Note: the PDK is modified. The flow below ran on IHP SG13G2 with a modified .lib file, in which the cells' delays, pin capacitances and power were randomly rescaled. The results are therefore not those of the original IHP SG13G2. The other PDK files (.lef, .gds, wire RC) are unchanged.

[src/rtl/i2c_pkg.sv]
// Shared I2C constants: data width, transmit FIFO depth and register map.
package i2c_pkg;

    localparam int unsigned I2C_DW            = 8;
    localparam int unsigned I2C_TX_FIFO_DEPTH = 8;

    // Register addresses decoded by the register block and the core
    typedef enum logic [2:0] {
        I2C_REG_PRESC  = 3'h0,
        I2C_REG_CTRL   = 3'h1,
        I2C_REG_TXR    = 3'h2,
        I2C_REG_RXR    = 3'h3,
        I2C_REG_CMD    = 3'h4,
        I2C_REG_STATUS = 3'h5
    } i2c_reg_e;

    typedef struct packed {
        logic full;
        logic empty;
        logic overflow;
        logic underflow;
    } i2c_tx_flags_t;

endpackage

[src/rtl/i2c_fifo_ptr.sv]
// FIFO pointer with one extra wrap bit, increment enable and synchronous clear.
module i2c_fifo_ptr #(
    parameter int unsigned PW = 4
) (
    input  logic          pclk_i,
    input  logic          preset_n_i,
    input  logic          clr_i,
    input  logic          inc_i,
    output logic [PW-1:0] ptr_o
);

    // Clear wins over increment
    always_ff @(posedge pclk_i or negedge preset_n_i) begin
        if (!preset_n_i) begin
            ptr_o <= '0;
        end else if (clr_i) begin
            ptr_o <= '0;
        end else if (inc_i) begin
            ptr_o <= ptr_o + PW'(1);
        end
    end

endmodule

[src/rtl/i2c_tx_fifo.sv]
// Transmit FIFO: one push per write-strobe rising edge, FWFT read side, sticky errors.
module i2c_tx_fifo
    import i2c_pkg::*;
#(
    parameter  int unsigned DEPTH = I2C_TX_FIFO_DEPTH,
    parameter  int unsigned DW    = I2C_DW,
    localparam int unsigned AW    = $clog2(DEPTH)
) (
    input  logic          pclk_i,
    input  logic          preset_n_i,
    input  logic          wr_en_i,
    input  logic [DW-1:0] wr_data_i,
    input  logic          rd_en_i,
    input  logic          flush_i,
    output logic [DW-1:0] rd_data_o,
    output logic          empty_o,
    output logic          full_o,
    output logic [AW:0]   count_o,
    output logic          overflow_o,
    output logic          underflow_o
);

    logic          wr_en_q;
    logic          push_req;
    logic          push_acc;
    logic          pop_acc;
    logic [AW:0]   wr_ptr;
    logic [AW:0]   rd_ptr;
    logic [DW-1:0] mem [DEPTH];

    assign push_req = wr_en_i & ~wr_en_q;
    assign empty_o  = (wr_ptr == rd_ptr);
    assign full_o   = (wr_ptr[AW] != rd_ptr[AW]) && (wr_ptr[AW-1:0] == rd_ptr[AW-1:0]);
    assign count_o  = wr_ptr - rd_ptr;
    assign pop_acc  = rd_en_i & ~empty_o;
    assign push_acc = push_req & (~full_o | pop_acc);

    // Strobe history keeps updating during flush so a strobe rising then is not replayed
    always_ff @(posedge pclk_i or negedge preset_n_i) begin
        if (!preset_n_i) begin
            wr_en_q <= 1'b0;
        end else begin
            wr_en_q <= wr_en_i;
        end
    end

    i2c_fifo_ptr #(.PW(AW + 1)) u_wr_ptr (
        .pclk_i     (pclk_i),
        .preset_n_i (preset_n_i),
        .clr_i      (flush_i),
        .inc_i      (push_acc),
        .ptr_o      (wr_ptr)
    );

    i2c_fifo_ptr #(.PW(AW + 1)) u_rd_ptr (
        .pclk_i     (pclk_i),
        .preset_n_i (preset_n_i),
        .clr_i      (flush_i),
        .inc_i      (pop_acc),
        .ptr_o      (rd_ptr)
    );

    // Storage is not reset; empty masking hides stale entries
    always_ff @(posedge pclk_i) begin
        if (push_acc && !flush_i) begin
            mem[wr_ptr[AW-1:0]] <= wr_data_i;
        end
    end

    assign rd_data_o = empty_o ? '0 : mem[rd_ptr[AW-1:0]];

    always_ff @(posedge pclk_i or negedge preset_n_i) begin
        if (!preset_n_i) begin
            overflow_o  <= 1'b0;
            underflow_o <= 1'b0;
        end else if (flush_i) begin
            overflow_o  <= 1'b0;
            underflow_o <= 1'b0;
        end else begin
            if (push_req && !push_acc) begin
                overflow_o <= 1'b1;
            end
            if (rd_en_i && empty_o) begin
                underflow_o <= 1'b1;
            end
        end
    end

endmodule

[config.mk]
export PLATFORM = ihp-sg13g2
export DESIGN_NAME = i2c_tx_fifo
export DESIGN_NICKNAME = d
export VERILOG_FILES = /design/src/rtl/i2c_pkg.sv /design/src/rtl/i2c_fifo_ptr.sv /design/src/rtl/i2c_tx_fifo.sv
export SDC_FILE = /design/constraint.sdc
export NUM_CORES = 1
export LEC_CHECK = 0
export ABC_AREA = 1
export BUFFER_PORTS_ARGS = -buffer_cell sg13g2_buf_2
export CAP_MARGIN = 20
export CORE_MARGIN = 20
export CORE_UTILIZATION = 35
export DETAILED_ROUTE_END_ITERATION = 8
export LIB_FILES = /design/modified/sg13g2_stdcell_typ_1p20V_25C.lib
export REMOVE_ABC_BUFFERS = 1
export SYNTH_ARGS = -nofsm -noshare
export SYNTH_HDL_FRONTEND = slang
export SYNTH_SLANG_ARGS = --single-unit
[constraint.sdc]
create_clock -name pclk_i -period 1.1 [get_ports pclk_i]
set_input_delay 0.165 -clock pclk_i [delete_from_list [all_inputs] [get_ports pclk_i]]
set_output_delay 0.165 -clock pclk_i [all_outputs]
set_load 0.005 [all_outputs]
[ihp-sg13g2_excerpts/config.mk]
# From ihp-sg13g2/config.mk (excerpt)
# The design's config.mk overrides what is set with ?=.
export DONT_USE_CELLS += \
sg13g2_lgcp_1 \
sg13g2_sighold \
sg13g2_slgcp_1 \
sg13g2_dfrbp_2
export CORE_MARGIN ?= 17.5
export PLACE_DENSITY ?= 0.65
export MIN_ROUTING_LAYER    ?= Metal2
export MAX_ROUTING_LAYER    ?= Metal5
[ihp-sg13g2_excerpts/tech.lef]
# From ihp-sg13g2/lef/sg13g2_tech.lef (excerpt)
LAYER Metal1
  TYPE ROUTING ;
  DIRECTION HORIZONTAL ;
  PITCH 0.42 ;
  WIDTH 0.16 ;
END Metal1
LAYER Metal2
  TYPE ROUTING ;
  DIRECTION VERTICAL ;
  PITCH 0.48 ;
  WIDTH 0.20 ;
END Metal2
LAYER Metal3
  TYPE ROUTING ;
  DIRECTION HORIZONTAL ;
  PITCH 0.42 ;
  WIDTH 0.20 ;
END Metal3
LAYER Metal4
  TYPE ROUTING ;
  DIRECTION VERTICAL ;
  PITCH 0.48 ;
  WIDTH 0.20 ;
END Metal4
LAYER Metal5
  TYPE ROUTING ;
  DIRECTION HORIZONTAL ;
  PITCH 0.42 ;
  WIDTH 0.20 ;
END Metal5
# From ihp-sg13g2/lef/sg13g2_stdcell.lef (excerpt)
SITE CoreSite
  CLASS CORE ;
  SIZE 0.48 BY 3.78 ;
END CoreSite
[ihp-sg13g2_excerpts/setRC.tcl]
# From ihp-sg13g2/setRC.tcl (excerpt)
# kohm/um and pF/um, for estimates until the routed wires are extracted.
set_layer_rc -layer Metal2 -resistance 2.53519E-03 -capacitance 1.69121E-04
set_layer_rc -layer Metal3 -resistance 1.54329E-03 -capacitance 1.82832E-04
set_layer_rc -layer Metal4 -resistance 6.31424E-04 -capacitance 1.66454E-04
set_layer_rc -layer Metal5 -resistance 6.84051E-04 -capacitance 8.57431E-05
set_wire_rc -signal -resistance 2.07259E-03 -capacitance 1.73072E-04
set_wire_rc -clock -resistance 2.48603E-03 -capacitance 1.44812E-04
[ihp-sg13g2_excerpts/modified/cells.lib]
/* Modified .lib (not the original IHP SG13G2 values) */
/* Excerpt of the modified library that the flow read. It holds, for a selection of cell families,
   the type with the most instances after synthesis. Some cells of the worst setup path after
   synthesis are included. Some of that path's arcs have their delay table, with only the index
   points near the path's slews and loads. Where several tables fit an arc's edges, the slowest sets
   its delay; tables that set no delay on this path are left out. Further tables are examples, with
   their first few index points only. Other cells, attributes and tables are omitted. */
/* /design/modified/sg13g2_stdcell_typ_1p20V_25C.lib (modified) */
library (sg13g2_stdcell_typ_1p20V_25C) {
  delay_model : table_lookup;
  capacitive_load_unit (1,pf);
  leakage_power_unit : "1pW";
  time_unit : "1ns";
  voltage_unit : "1V";
  nom_voltage : 1.2;
  power_lut_template (POWER_7x7ds1) {
    variable_1 : input_transition_time;
    variable_2 : total_output_net_capacitance;
  }
  lu_table_template (TIMING_DELAY_7x7ds1) {
    variable_1 : input_net_transition;
    variable_2 : total_output_net_capacitance;
  }
  power_lut_template (passive_POWER_7x1ds1) {
    variable_1 : input_transition_time;
  }
  cell (sg13g2_a21oi_1) {
    area : 9.072;
    cell_leakage_power : 115.622;
    pin (Y) {
      direction : "output";
      function : "!((A1*A2)+B1)";
    }
    pin (A1) {
      direction : "input";
      capacitance : 0.0029235;
    }
    pin (A2) {
      direction : "input";
      capacitance : 0.00295801;
    }
    pin (B1) {
      direction : "input";
      capacitance : 0.00279194;
    }
  }
  cell (sg13g2_a21oi_2) {
    area : 14.5152;
    pin (Y) {
      direction : "output";
      function : "!((A1*A2)+B1)";
      timing () {
        related_pin : "B1";
        timing_sense : negative_unate;
        timing_type : combinational;
        when : "(A1 * !A2)";
        cell_fall (TIMING_DELAY_7x7ds1) {
          index_1 ("0.0186, 0.0966");
          index_2 ("0.001, 0.0468");
          values ( \
            "0.0156317, 0.0576496", \
            "0.0307807, 0.0935906" \
          );
        }
      }
    }
    pin (A1) {
      direction : "input";
      capacitance : 0.00563865;
    }
    pin (A2) {
      direction : "input";
      capacitance : 0.00589787;
    }
    pin (B1) {
      direction : "input";
      capacitance : 0.00547091;
    }
  }
  cell (sg13g2_buf_1) {
    area : 7.2576;
    cell_leakage_power : 94.8726;
    pin (X) {
      direction : "output";
      function : "A";
    }
    pin (A) {
      direction : "input";
      capacitance : 0.00199178;
    }
  }
  cell (sg13g2_buf_4) {
    area : 14.5152;
    pin (X) {
      direction : "output";
      function : "A";
      timing () {
        related_pin : "A";
        timing_sense : positive_unate;
        timing_type : combinational;
        cell_rise (TIMING_DELAY_7x7ds1) {
          index_1 ("0.0186, 0.0966");
          index_2 ("0.001, 0.0936");
          values ( \
            "0.0651937, 0.134754", \
            "0.103557, 0.174206" \
          );
        }
      }
    }
    pin (A) {
      direction : "input";
      capacitance : 0.00325789;
    }
  }
  cell (sg13g2_dfrbpq_1) {
    area : 48.9888;
    cell_leakage_power : 239.943;
    pin (Q) {
      direction : "output";
      function : "IQ";
      timing () {
        related_pin : "CLK";
        timing_sense : non_unate;
        timing_type : rising_edge;
        cell_rise (TIMING_DELAY_7x7ds1) {
          index_1 ("0.0186, 0.0966, 0.174");
          index_2 ("0.001, 0.0234, 0.039");
          values ( \
            "0.167254, 0.237065, 0.283413", \
            "0.207455, 0.277881, 0.324353", \
            "0.234921, 0.305218, 0.351678" \
          );
        }
      }
    }
    pin (CLK) {
      direction : "input";
      capacitance : 0.00191108;
      internal_power () {
        rise_power (passive_POWER_7x1ds1) {
          index_1 ("0.0186, 0.0966, 0.174");
          values ( \
            "0.00784323, 0.00756895, 0.0075877" \
          );
        }
      }
    }
    pin (D) {
      direction : "input";
      capacitance : 0.000979538;
    }
    pin (RESET_B) {
      direction : "input";
      capacitance : 0.0035098;
    }
    ff (IQ,IQN) {
      clear : "RESET_B'";
      clocked_on : "CLK";
      next_state : "D";
    }
  }
  cell (sg13g2_inv_1) {
    area : 5.4432;
    cell_leakage_power : 63.0032;
    pin (Y) {
      direction : "output";
      function : "!(A)";
      timing () {
        related_pin : "A";
        timing_sense : negative_unate;
        timing_type : combinational;
        cell_rise (TIMING_DELAY_7x7ds1) {
          index_1 ("0.0186, 0.0966, 0.174");
          index_2 ("0.001, 0.0234");
          values ( \
            "0.0193308, 0.0798031", \
            "0.0374434, 0.119736", \
            "0.0464917, 0.151368" \
          );
        }
      }
    }
    pin (A) {
      direction : "input";
      capacitance : 0.00249468;
    }
  }
  cell (sg13g2_mux2_1) {
    area : 18.144;
    cell_leakage_power : 197.071;
    pin (X) {
      direction : "output";
      function : "(!S*A0)+(S*A1)";
      timing () {
        related_pin : "A0";
        timing_sense : positive_unate;
        timing_type : combinational;
        cell_rise (TIMING_DELAY_7x7ds1) {
          index_1 ("0.0186, 0.0966");
          index_2 ("0.001, 0.0234, 0.039");
          values ( \
            "0.0505456, 0.0957274, 0.124127", \
            "0.0732667, 0.118661, 0.147123" \
          );
        }
      }
    }
    pin (A0) {
      direction : "input";
      capacitance : 0.00194638;
    }
    pin (A1) {
      direction : "input";
      capacitance : 0.00201923;
    }
    pin (S) {
      direction : "input";
      capacitance : 0.00353522;
    }
  }
  cell (sg13g2_nand2_1) {
    area : 7.2576;
    cell_leakage_power : 46.31;
    pin (Y) {
      direction : "output";
      function : "!(A*B)";
      internal_power () {
        related_pin : "B";
        rise_power (POWER_7x7ds1) {
          index_1 ("0.0186, 0.0966");
          index_2 ("0.001, 0.0234, 0.039");
          values ( \
            "0.00214833, 0.00231082, 0.00228364", \
            "0.00198032, 0.00216089, 0.00216662" \
          );
        }
      }
    }
    pin (A) {
      direction : "input";
      capacitance : 0.00187585;
    }
    pin (B) {
      direction : "input";
      capacitance : 0.00193578;
    }
  }
  cell (sg13g2_nand3_1) {
    area : 9.072;
    pin (Y) {
      direction : "output";
      function : "!(A*B*C)";
      timing () {
        related_pin : "A";
        timing_sense : negative_unate;
        timing_type : combinational;
        cell_rise (TIMING_DELAY_7x7ds1) {
          index_1 ("0.0186, 0.0966, 0.174");
          index_2 ("0.001, 0.0234, 0.039");
          values ( \
            "0.0312547, 0.109052, 0.161804", \
            "0.0601389, 0.161489, 0.215936", \
            "0.0744718, 0.203158, 0.26388" \
          );
        }
      }
    }
    pin (A) {
      direction : "input";
      capacitance : 0.00187185;
    }
    pin (B) {
      direction : "input";
      capacitance : 0.00195617;
    }
    pin (C) {
      direction : "input";
      capacitance : 0.00193646;
    }
  }
  cell (sg13g2_nor2_1) {
    area : 7.2576;
    cell_leakage_power : 60.5342;
    pin (Y) {
      direction : "output";
      function : "!(A+B)";
    }
    pin (A) {
      direction : "input";
      capacitance : 0.0022197;
    }
    pin (B) {
      direction : "input";
      capacitance : 0.00213091;
    }
  }
  cell (sg13g2_nor2_2) {
    area : 10.8864;
    pin (Y) {
      direction : "output";
      function : "!(A+B)";
      timing () {
        related_pin : "B";
        timing_sense : negative_unate;
        timing_type : combinational;
        cell_fall (TIMING_DELAY_7x7ds1) {
          index_1 ("0.0186, 0.0966");
          index_2 ("0.001, 0.0234");
          values ( \
            "0.0239061, 0.0576086", \
            "0.0467463, 0.10533" \
          );
        }
      }
    }
    pin (A) {
      direction : "input";
      capacitance : 0.00423642;
    }
    pin (B) {
      direction : "input";
      capacitance : 0.00409115;
    }
  }
  cell (sg13g2_o21ai_1) {
    area : 9.072;
    cell_leakage_power : 100.046;
    pin (Y) {
      direction : "output";
      function : "!((A1+A2)*B1)";
      timing () {
        related_pin : "A1";
        timing_sense : negative_unate;
        timing_type : combinational;
        cell_rise (TIMING_DELAY_7x7ds1) {
          index_1 ("0.0186, 0.0966");
          index_2 ("0.001, 0.0234, 0.039");
          values ( \
            "0.078873, 0.26388, 0.390561", \
            "0.112511, 0.302118, 0.429133" \
          );
        }
      }
    }
    pin (A1) {
      direction : "input";
      capacitance : 0.00259609;
    }
    pin (A2) {
      direction : "input";
      capacitance : 0.00257226;
    }
    pin (B1) {
      direction : "input";
      capacitance : 0.00247142;
    }
  }
  cell (sg13g2_or4_1) {
    area : 14.5152;
    cell_leakage_power : 78.1887;
    pin (X) {
      direction : "output";
      function : "(A+B+C+D)";
      timing () {
        related_pin : "D";
        timing_sense : positive_unate;
        timing_type : combinational;
        cell_fall (TIMING_DELAY_7x7ds1) {
          index_1 ("0.0186, 0.0966, 0.174");
          index_2 ("0.001, 0.0234, 0.039");
          values ( \
            "0.0928732, 0.15011, 0.177761", \
            "0.10994, 0.16741, 0.194811", \
            "0.125762, 0.183495, 0.211097" \
          );
        }
      }
      internal_power () {
        related_pin : "D";
        rise_power (POWER_7x7ds1) {
          index_1 ("0.0186, 0.0966");
          index_2 ("0.001, 0.0234");
          values ( \
            "0.00384074, 0.00414212", \
            "0.00369458, 0.0039258" \
          );
        }
      }
    }
    pin (A) {
      direction : "input";
      capacitance : 0.00209616;
    }
    pin (B) {
      direction : "input";
      capacitance : 0.00202269;
    }
    pin (C) {
      direction : "input";
      capacitance : 0.00199616;
    }
    pin (D) {
      direction : "input";
      capacitance : 0.00192965;
    }
  }
  cell (sg13g2_tiehi) {
    area : 7.2576;
    cell_leakage_power : 44.7109;
    pin (L_HI) {
      direction : "output";
      function : "1";
    }
  }
  cell (sg13g2_xnor2_1) {
    area : 14.5152;
    cell_leakage_power : 183.081;
    pin (Y) {
      direction : "output";
      function : "!(A^B)";
      timing () {
        related_pin : "A";
        timing_sense : non_unate;
        timing_type : combinational;
        cell_rise (TIMING_DELAY_7x7ds1) {
          index_1 ("0.0186, 0.0966");
          index_2 ("0.001, 0.0234");
          values ( \
            "0.0359014, 0.123034", \
            "0.0540789, 0.144265" \
          );
        }
      }
    }
    pin (A) {
      direction : "input";
      capacitance : 0.00466609;
    }
    pin (B) {
      direction : "input";
      capacitance : 0.0042233;
    }
  }
}
(results with the modified .lib)
======== Yosys cells after proc, flatten, opt, wreduce, memory -nomap -nowiden ========
Memories as Yosys holds them, arrays and structs flattened.
Cells that the tools add are included.
cells by class
  div/mod/pow operators ................... 0
  eq/ne operators ......................... 3
  bitwise logic cells ..................... 7
  reduce and logical (&&, ||, !) cells .... 10
  muxes and demuxes ....................... 11
  add/subtract/negate cells ............... 3
  shift operators ......................... 0
  multipliers ............................. 0
  $lt $le $gt $ge ......................... 0
operator list
  operator               count
  $mux W4                4
  $add A4 B1 Y4 const B  2
  $mux W8                1
  $reduce_bool A2 Y1     4
  $mux W1                6
  $eq A4 B4 Y1           1
  $logic_and A1 B1 Y1    4
  $sub A4 B4 Y4          1
  $and A1 B1 Y1          3
  $eq A3 B3 Y1           1
  $not A1 Y1             3
  $logic_not A1 Y1       2
  $ne A1 B1 Y1           1
  $or A1 B1 Y1           1
storage, ports and cells
  memories kept ........................... 1
  logic and storage cells ................. 40
  RAM bits ................................ 64
  bits in registers ....................... 11
  bits of input ports ..................... 13
  memory bits (read-only) ................. 0
  bits in latches ......................... 0
memories
  memory  depth  bits a word  read ports  clocked after memory_dff  write ports  line               text
  mem     8      8            1           0                         1            i2c_tx_fifo.sv:29  logic [DW-1:0] mem [DEPTH];

======== Longest topological paths before layout ========
  depth after elaboration ................. 9
  gate-level depth with buffers ........... 10
  gate-level depth less buffers ........... 7

======== Modules after synthesis ========
From an unflattened synthesis, not the netlist that was laid out.
second synthesis, totals
  cell total of the unflattened synthesis .. 513
  area total of the unflattened synthesis .. 8286.1 µm²
by module, submodules not included
  module        cells an instance  area an instance (µm²)  times used
  i2c_tx_fifo   463                7553.0                  1
  i2c_fifo_ptr  25                 366.5                   2

======== Least setup slack after synthesis ========
Ideal clock, no wire load.
  path kind ............................... register -> register
  start point ............................. register u_wr_ptr.ptr_o[2]
  end point ............................... memory mem[7][3] in the netlist's numbering
  buffers on the path ..................... 3
  clock period less this slack ............ 1.006 ns
  library setup time ...................... 0.129 ns
  required time ........................... 0.971 ns
  stages on the path, launching flop included .. 11
  arrival ................................. 0.877 ns
  setup slack ............................. 0.094 ns
  path through ............................ dfrbpq_1 -> buf_4 -> xnor2_1 -> nand2_2 -> or4_1 -> nand3_1 -> buf_4 -> nor2_2 -> buf_8 -> nor2_2 -> a21oi_2
between the ends
  cells in the longest elaborated chain, start to end .. 8
  elaborated cells between the ends (all ways) .. 11
  those cells by class .................... 2 x eq/ne; 2 x mux; 5 x bitwise; 2 x reduce/logical
ends and longest elaborated chain
  element                                                   line                                  text
  from (decl)                                               i2c_fifo_ptr.sv:9                     output logic [PW-1:0] ptr_o
  from (signal assigned)                                    i2c_fifo_ptr.sv:19                    ptr_o <= ptr_o + PW'(1);
  $eq A4 B4 Y1 / $eq A3 B3 Y1 (equally long branches)       i2c_tx_fifo.sv:32, i2c_tx_fifo.sv:33
  $not A1 Y1 / $logic_and A1 B1 Y1 (equally long branches)  i2c_tx_fifo.sv:35, i2c_tx_fifo.sv:33
  $and A1 B1 Y1 / $not A1 Y1 (equally long branches)        i2c_tx_fifo.sv:35, i2c_tx_fifo.sv:36
  $or A1 B1 Y1                                              i2c_tx_fifo.sv:36                     assign push_acc = push_req & (~full_o | pop_acc);
  $and A1 B1 Y1                                             i2c_tx_fifo.sv:36
  $logic_and A1 B1 Y1                                       i2c_tx_fifo.sv:65                     if (push_acc && !flush_i) begin
  $mux W1                                                   i2c_tx_fifo.sv:65
  $mux W1 (not written as such)                             i2c_tx_fifo.sv:66                     mem[wr_ptr[AW-1:0]] <= wr_data_i;
  to (decl)                                                 i2c_tx_fifo.sv:29
Parallel ways exist; a longest one is shown, timed or not.

======== Worst setup path after layout ========
  start point ............................. register u_rd_ptr.ptr_o[1]
  end point ............................... output port rd_data_o[6]
between the ends
  cells in the longest elaborated chain, start to end .. 2
  elaborated cells between the ends (all ways) .. 3
  those cells by class .................... 1 x eq/ne; 1 x mux; 1 x memory
ends and longest elaborated chain
  element                                               line                text
  from (decl)                                           i2c_fifo_ptr.sv:9
  from (signal assigned)                                i2c_fifo_ptr.sv:19
  $mem_v2 Z8 W8 / $eq A4 B4 Y1 (equally long branches)  n/a
  $mux W8 (*)                                           i2c_tx_fifo.sv:70   assign rd_data_o = empty_o ? '0 : mem[rd_ptr[AW-1:0]];
  to (decl)                                             i2c_tx_fifo.sv:15   output logic [DW-1:0] rd_data_o,
Every way passes the cells marked *; elsewhere a longest branch is shown, timed or not.

======== Cells and area after synthesis, for the excerpt's cell types ========
cells by type
  cell              count  area of all instances (µm²)
  nand2_1           125    907.2
  dfrbpq_1          75     3674.2
  or4_1             64     929.0
  a21oi_1           46     417.3
  inv_1             42     228.6
  buf_1             23     166.9
  nor2_1            21     152.4
  o21ai_1           20     181.4
  nand3_1           13     117.9
  mux2_1            7      127.0
  xnor2_1           7      101.6
  buf_4             5      72.6
  nor2_2            3      32.7
  a21oi_2           2      29.0
  tiehi             1      7.3
  other types (10)  46     502.4
  all cells         500    7647.5

======== Worst setup path after synthesis, arc by arc ========
Ideal clock, no wire load.
launch
  path kind ............................... register -> register
  launch clock arrival .................... 0.0000 ns
arcs
  cell      arc       transitions   input slew (ns)  fanout  load (pF)  cell delay (ns)
  dfrbpq_1  CLK to Q  rise to rise  0.0000           1       0.0034     0.1651
  buf_4     A to X    rise to rise  0.0282           5       0.0134     0.0792
  xnor2_1   A to Y    rise to rise  0.0288           4       0.0123     0.0823
  nand2_2   B to Y    rise to fall  0.0864           1       0.0018     0.0687
  or4_1     D to X    fall to fall  0.0399           3       0.0066     0.1120
  nand3_1   A to Y    fall to rise  0.0355           1       0.0034     0.0464
  buf_4     A to X    rise to rise  0.0479           5       0.0189     0.0931
  nor2_2    B to Y    rise to fall  0.0342           7       0.0199     0.0611
  buf_8     A to X    fall to fall  0.0620           10      0.0371     0.0888
  nor2_2    B to Y    fall to rise  0.0282           1       0.0056     0.0580
  a21oi_2   B1 to Y   rise to fall  0.0518           1       0.0010     0.0221
at the end point
  arrival ................................. 0.8768 ns
  required time ........................... 0.9713 ns
  setup slack ............................. 0.0945 ns

(results with the modified .lib)
==> run summary <==
Wirelength per Cell: 25.78 um
First-pass iteration count of the detailed router: 4
Top Ports: 29
ANT cells: 0
Failing checks: fanout limit, setup timing
RSZ-0062 raised after global routing: yes
Post-DP HPWL: 12.14 mm
Synth cell count leaders: nand2_1, dfrbpq_1, or4_1, a21oi_1, inv_1
Crit path max-delay family: buffers and inverters
Syn Std Cell Area: 7648 sq um
Reg2reg setup slack: -0.13 ns
PD cells: 781.3 nW/um^2
Sequential-to-total area share from yosys stat: 48.04%
Worst-Skew Late Latency: 0.25 ns
Cell count after synthesis: 500
Count of final setup violators: 82
CTS H-tree lvls: 4
Die area: 35,280 sq um
Die H: 187.8 um
CP Cell Sequence: buf_2 -> nor2_1 -> buf_4 -> buf_1 -> a22oi_1 -> mux2_1 -> a21oi_2 -> buf_2
TritonCTS Sinks: 75
Setup CP Type: reg -> out
P_leak: 564.1 nW
Vias: 3,902
Clock slew at reported path FFs: 0.02 ns
Final clock skew: 0.002840 ns
Largest net degree at the start of global routing: 17
Row cnt: 38
R2R Path End: mem[1][4]
CP Buf/Inv Count: 4
Syn_area_per_cell: 15.30 sq um
Drt drc: 0
Fillers: 1,181
Worst setup EP type: output port
Area share of the largest cell type after synthesis: 48.04%
Initial DRC Count: 198
CTS Buf Count: 17
MaxCap Viol Count: 0
Fin. max-slew vios: 0
Arrival time worst endpoint: 1.14 ns
TritonCTS clock tree: done
Antenna-violating nets left: 0
Most Frequent Cell on Critical Path: buf_2
Fin crit period: 1.300 ns
Worst EP required: 0.94 ns
Worst setup SP type: flop
Core ar.: 21,170 sq um
WL final: 17.35 mm
Final count of hold timing violations: 0
Status: finished with violations
Synth cell types: 25
HP Class: in -> async
Fin crit share: 118.2%
Main synth FF type: dfrbpq_1
Die width: 187.8 um
Synth area leaders: dfrbpq_1, or4_1, nand2_1
Total GRT Usage: 6.483%
Worst path slowest cell: dfrbpq_1
GPL Wtd Cong: 0.5340
Nets: 683
Worst R2R Start: u_rd_ptr.ptr_o[1]
Worst slack at placement: -0.07773 ns
Synthesized flop and latch total: 75
VDD IR-drop max: 0.02417 V
Slew @ Worst Pin: 0.1857 ns
Initial antenna violation count: 0
Max clock buf depth: 2
Initial core utilization: 36.13%
First-pass GRT wire length: 26.37 mm
Max_slew headroom: 92.59%
CP max FO: 6
N_taps: 0
Vias in the first global route: 4,013
Yosys warns: 1
Worst setup margin: -0.2003 ns
Area Growth Syn to Fin: 40.07%
Pins over their fanout limit: 1
Hold WS: 0.1078 ns
Grt ovf: 0
Via-to-Cell Ratio: 5.798
CTS root buf: buf_8
IO Port Bufs: 28
Max Fclk: 769.0 MHz
Area leader, netlist: dfrbpq_1
Share of cells above drive strength 1: 30.61%
Reg2Reg Depth: 11
Most instantiated library cell after synthesis: nand2_1
CP max stage delay: 0.19 ns
routing by layer:
metal	global-route usage, %	routed length, um
Metal3	10.48	7443
Metal5	0	47
Metal4	0.1383	690
Metal2	15.93	9168
final cells by class:
class / count / area, sq um / area share [%]
Inverter: 42 / 250.4 / 2.337
Tie cell: 64 / 464.5 / 4.336
Clock buffer: 22 / 785.6 / 7.334
Timing Repair Buffer: 132 / 1905 / 17.78
Sequential cell: 75 / 3681 / 34.37
Multi-Input combinational cell: 338 / 3625 / 33.84
through the flow:
stage               power, mW  cell area (sq um)  util (%)  cells  setup TNS (ns)
floorplan               4.219               7662         -    519          -61.70
global placement        5.073               8707     41.14    626         -0.9967
detailed placement      5.117               8707     41.14    626          -2.909
CTS                     7.745              10080     47.61    662          -2.906
global route            8.808              10710     50.61    673          -16.47
finish                  8.370              10710     50.61    673          -9.467
registers in the layout (all words and copies together), names as in the netlist:
register	cells
overflow_o	1
underflow_o	1
mem	64
u_rd_ptr.ptr_o	4
u_wr_ptr.ptr_o	4
wr_en_q	1
how the worst max path moves through the flow:
stage | startpoint | to | slack, ns | cells past startpoint
after detailed placement | wr_en_i | mem[0][5] | -0.08 | 8
after global routing | u_rd_ptr.ptr_o[2] | rd_data_o[6] | -0.27 | 8
final | u_rd_ptr.ptr_o[1] | rd_data_o[6] | -0.20 | 8
after global placement | wr_en_i | mem[0][4] | -0.03 | 8
after floorplan | u_wr_ptr.ptr_o[2] | mem[7][0] | -1.35 | 7
after CTS | u_rd_ptr.ptr_o[2] | rd_data_o[3] | -0.17 | 7
logic make-up after synthesis:
family | after synthesis | synth area share (%)
and+or+nand+nor | 250 | 30.99
buffers and inverters | 86 | 8.778
DFF | 75 | 48.04
AOI/OAI and AO/OA | 73 | 8.918
xor gates and xnor gates | 8 | 1.518
muxes | 7 | 1.661
other | 1 | 0.09490
cells in the final DEF (no fill, tap or decap), drive strengths merged, types with 5 or more instances in the layout:
cell type | synthesis | final
a22oi | 5 | 5
nand2 | 126 | 126
dfrbpq | 75 | 75
nor2 | 24 | 24
inv | 42 | 42
nand3 | 13 | 13
a21oi | 48 | 48
xnor2 | 7 | 7
or4 | 64 | 64
nand2b | 16 | 16
buf | 44 | 153
mux2 | 7 | 7
o21ai | 20 | 20
tiehi | 1 | 64
power breakdown:
group	total (mW)	switching [mW]	internal, mW
Sequential	3.36	0.175	3.19
Combinational	2.62	1.36	1.26
Clock	2.39	0.799	1.59
Total	8.37	2.33	6.04
repair_timing:
item	CTS	global route
hold buffers	1	0
setup endpoints to repair	68	82
hold endpoints to repair	1	0
pin swaps	10	14
resized for setup	83	80
setup buffers	14	16
No activity file was read; power rests on OpenSTA's default activity.
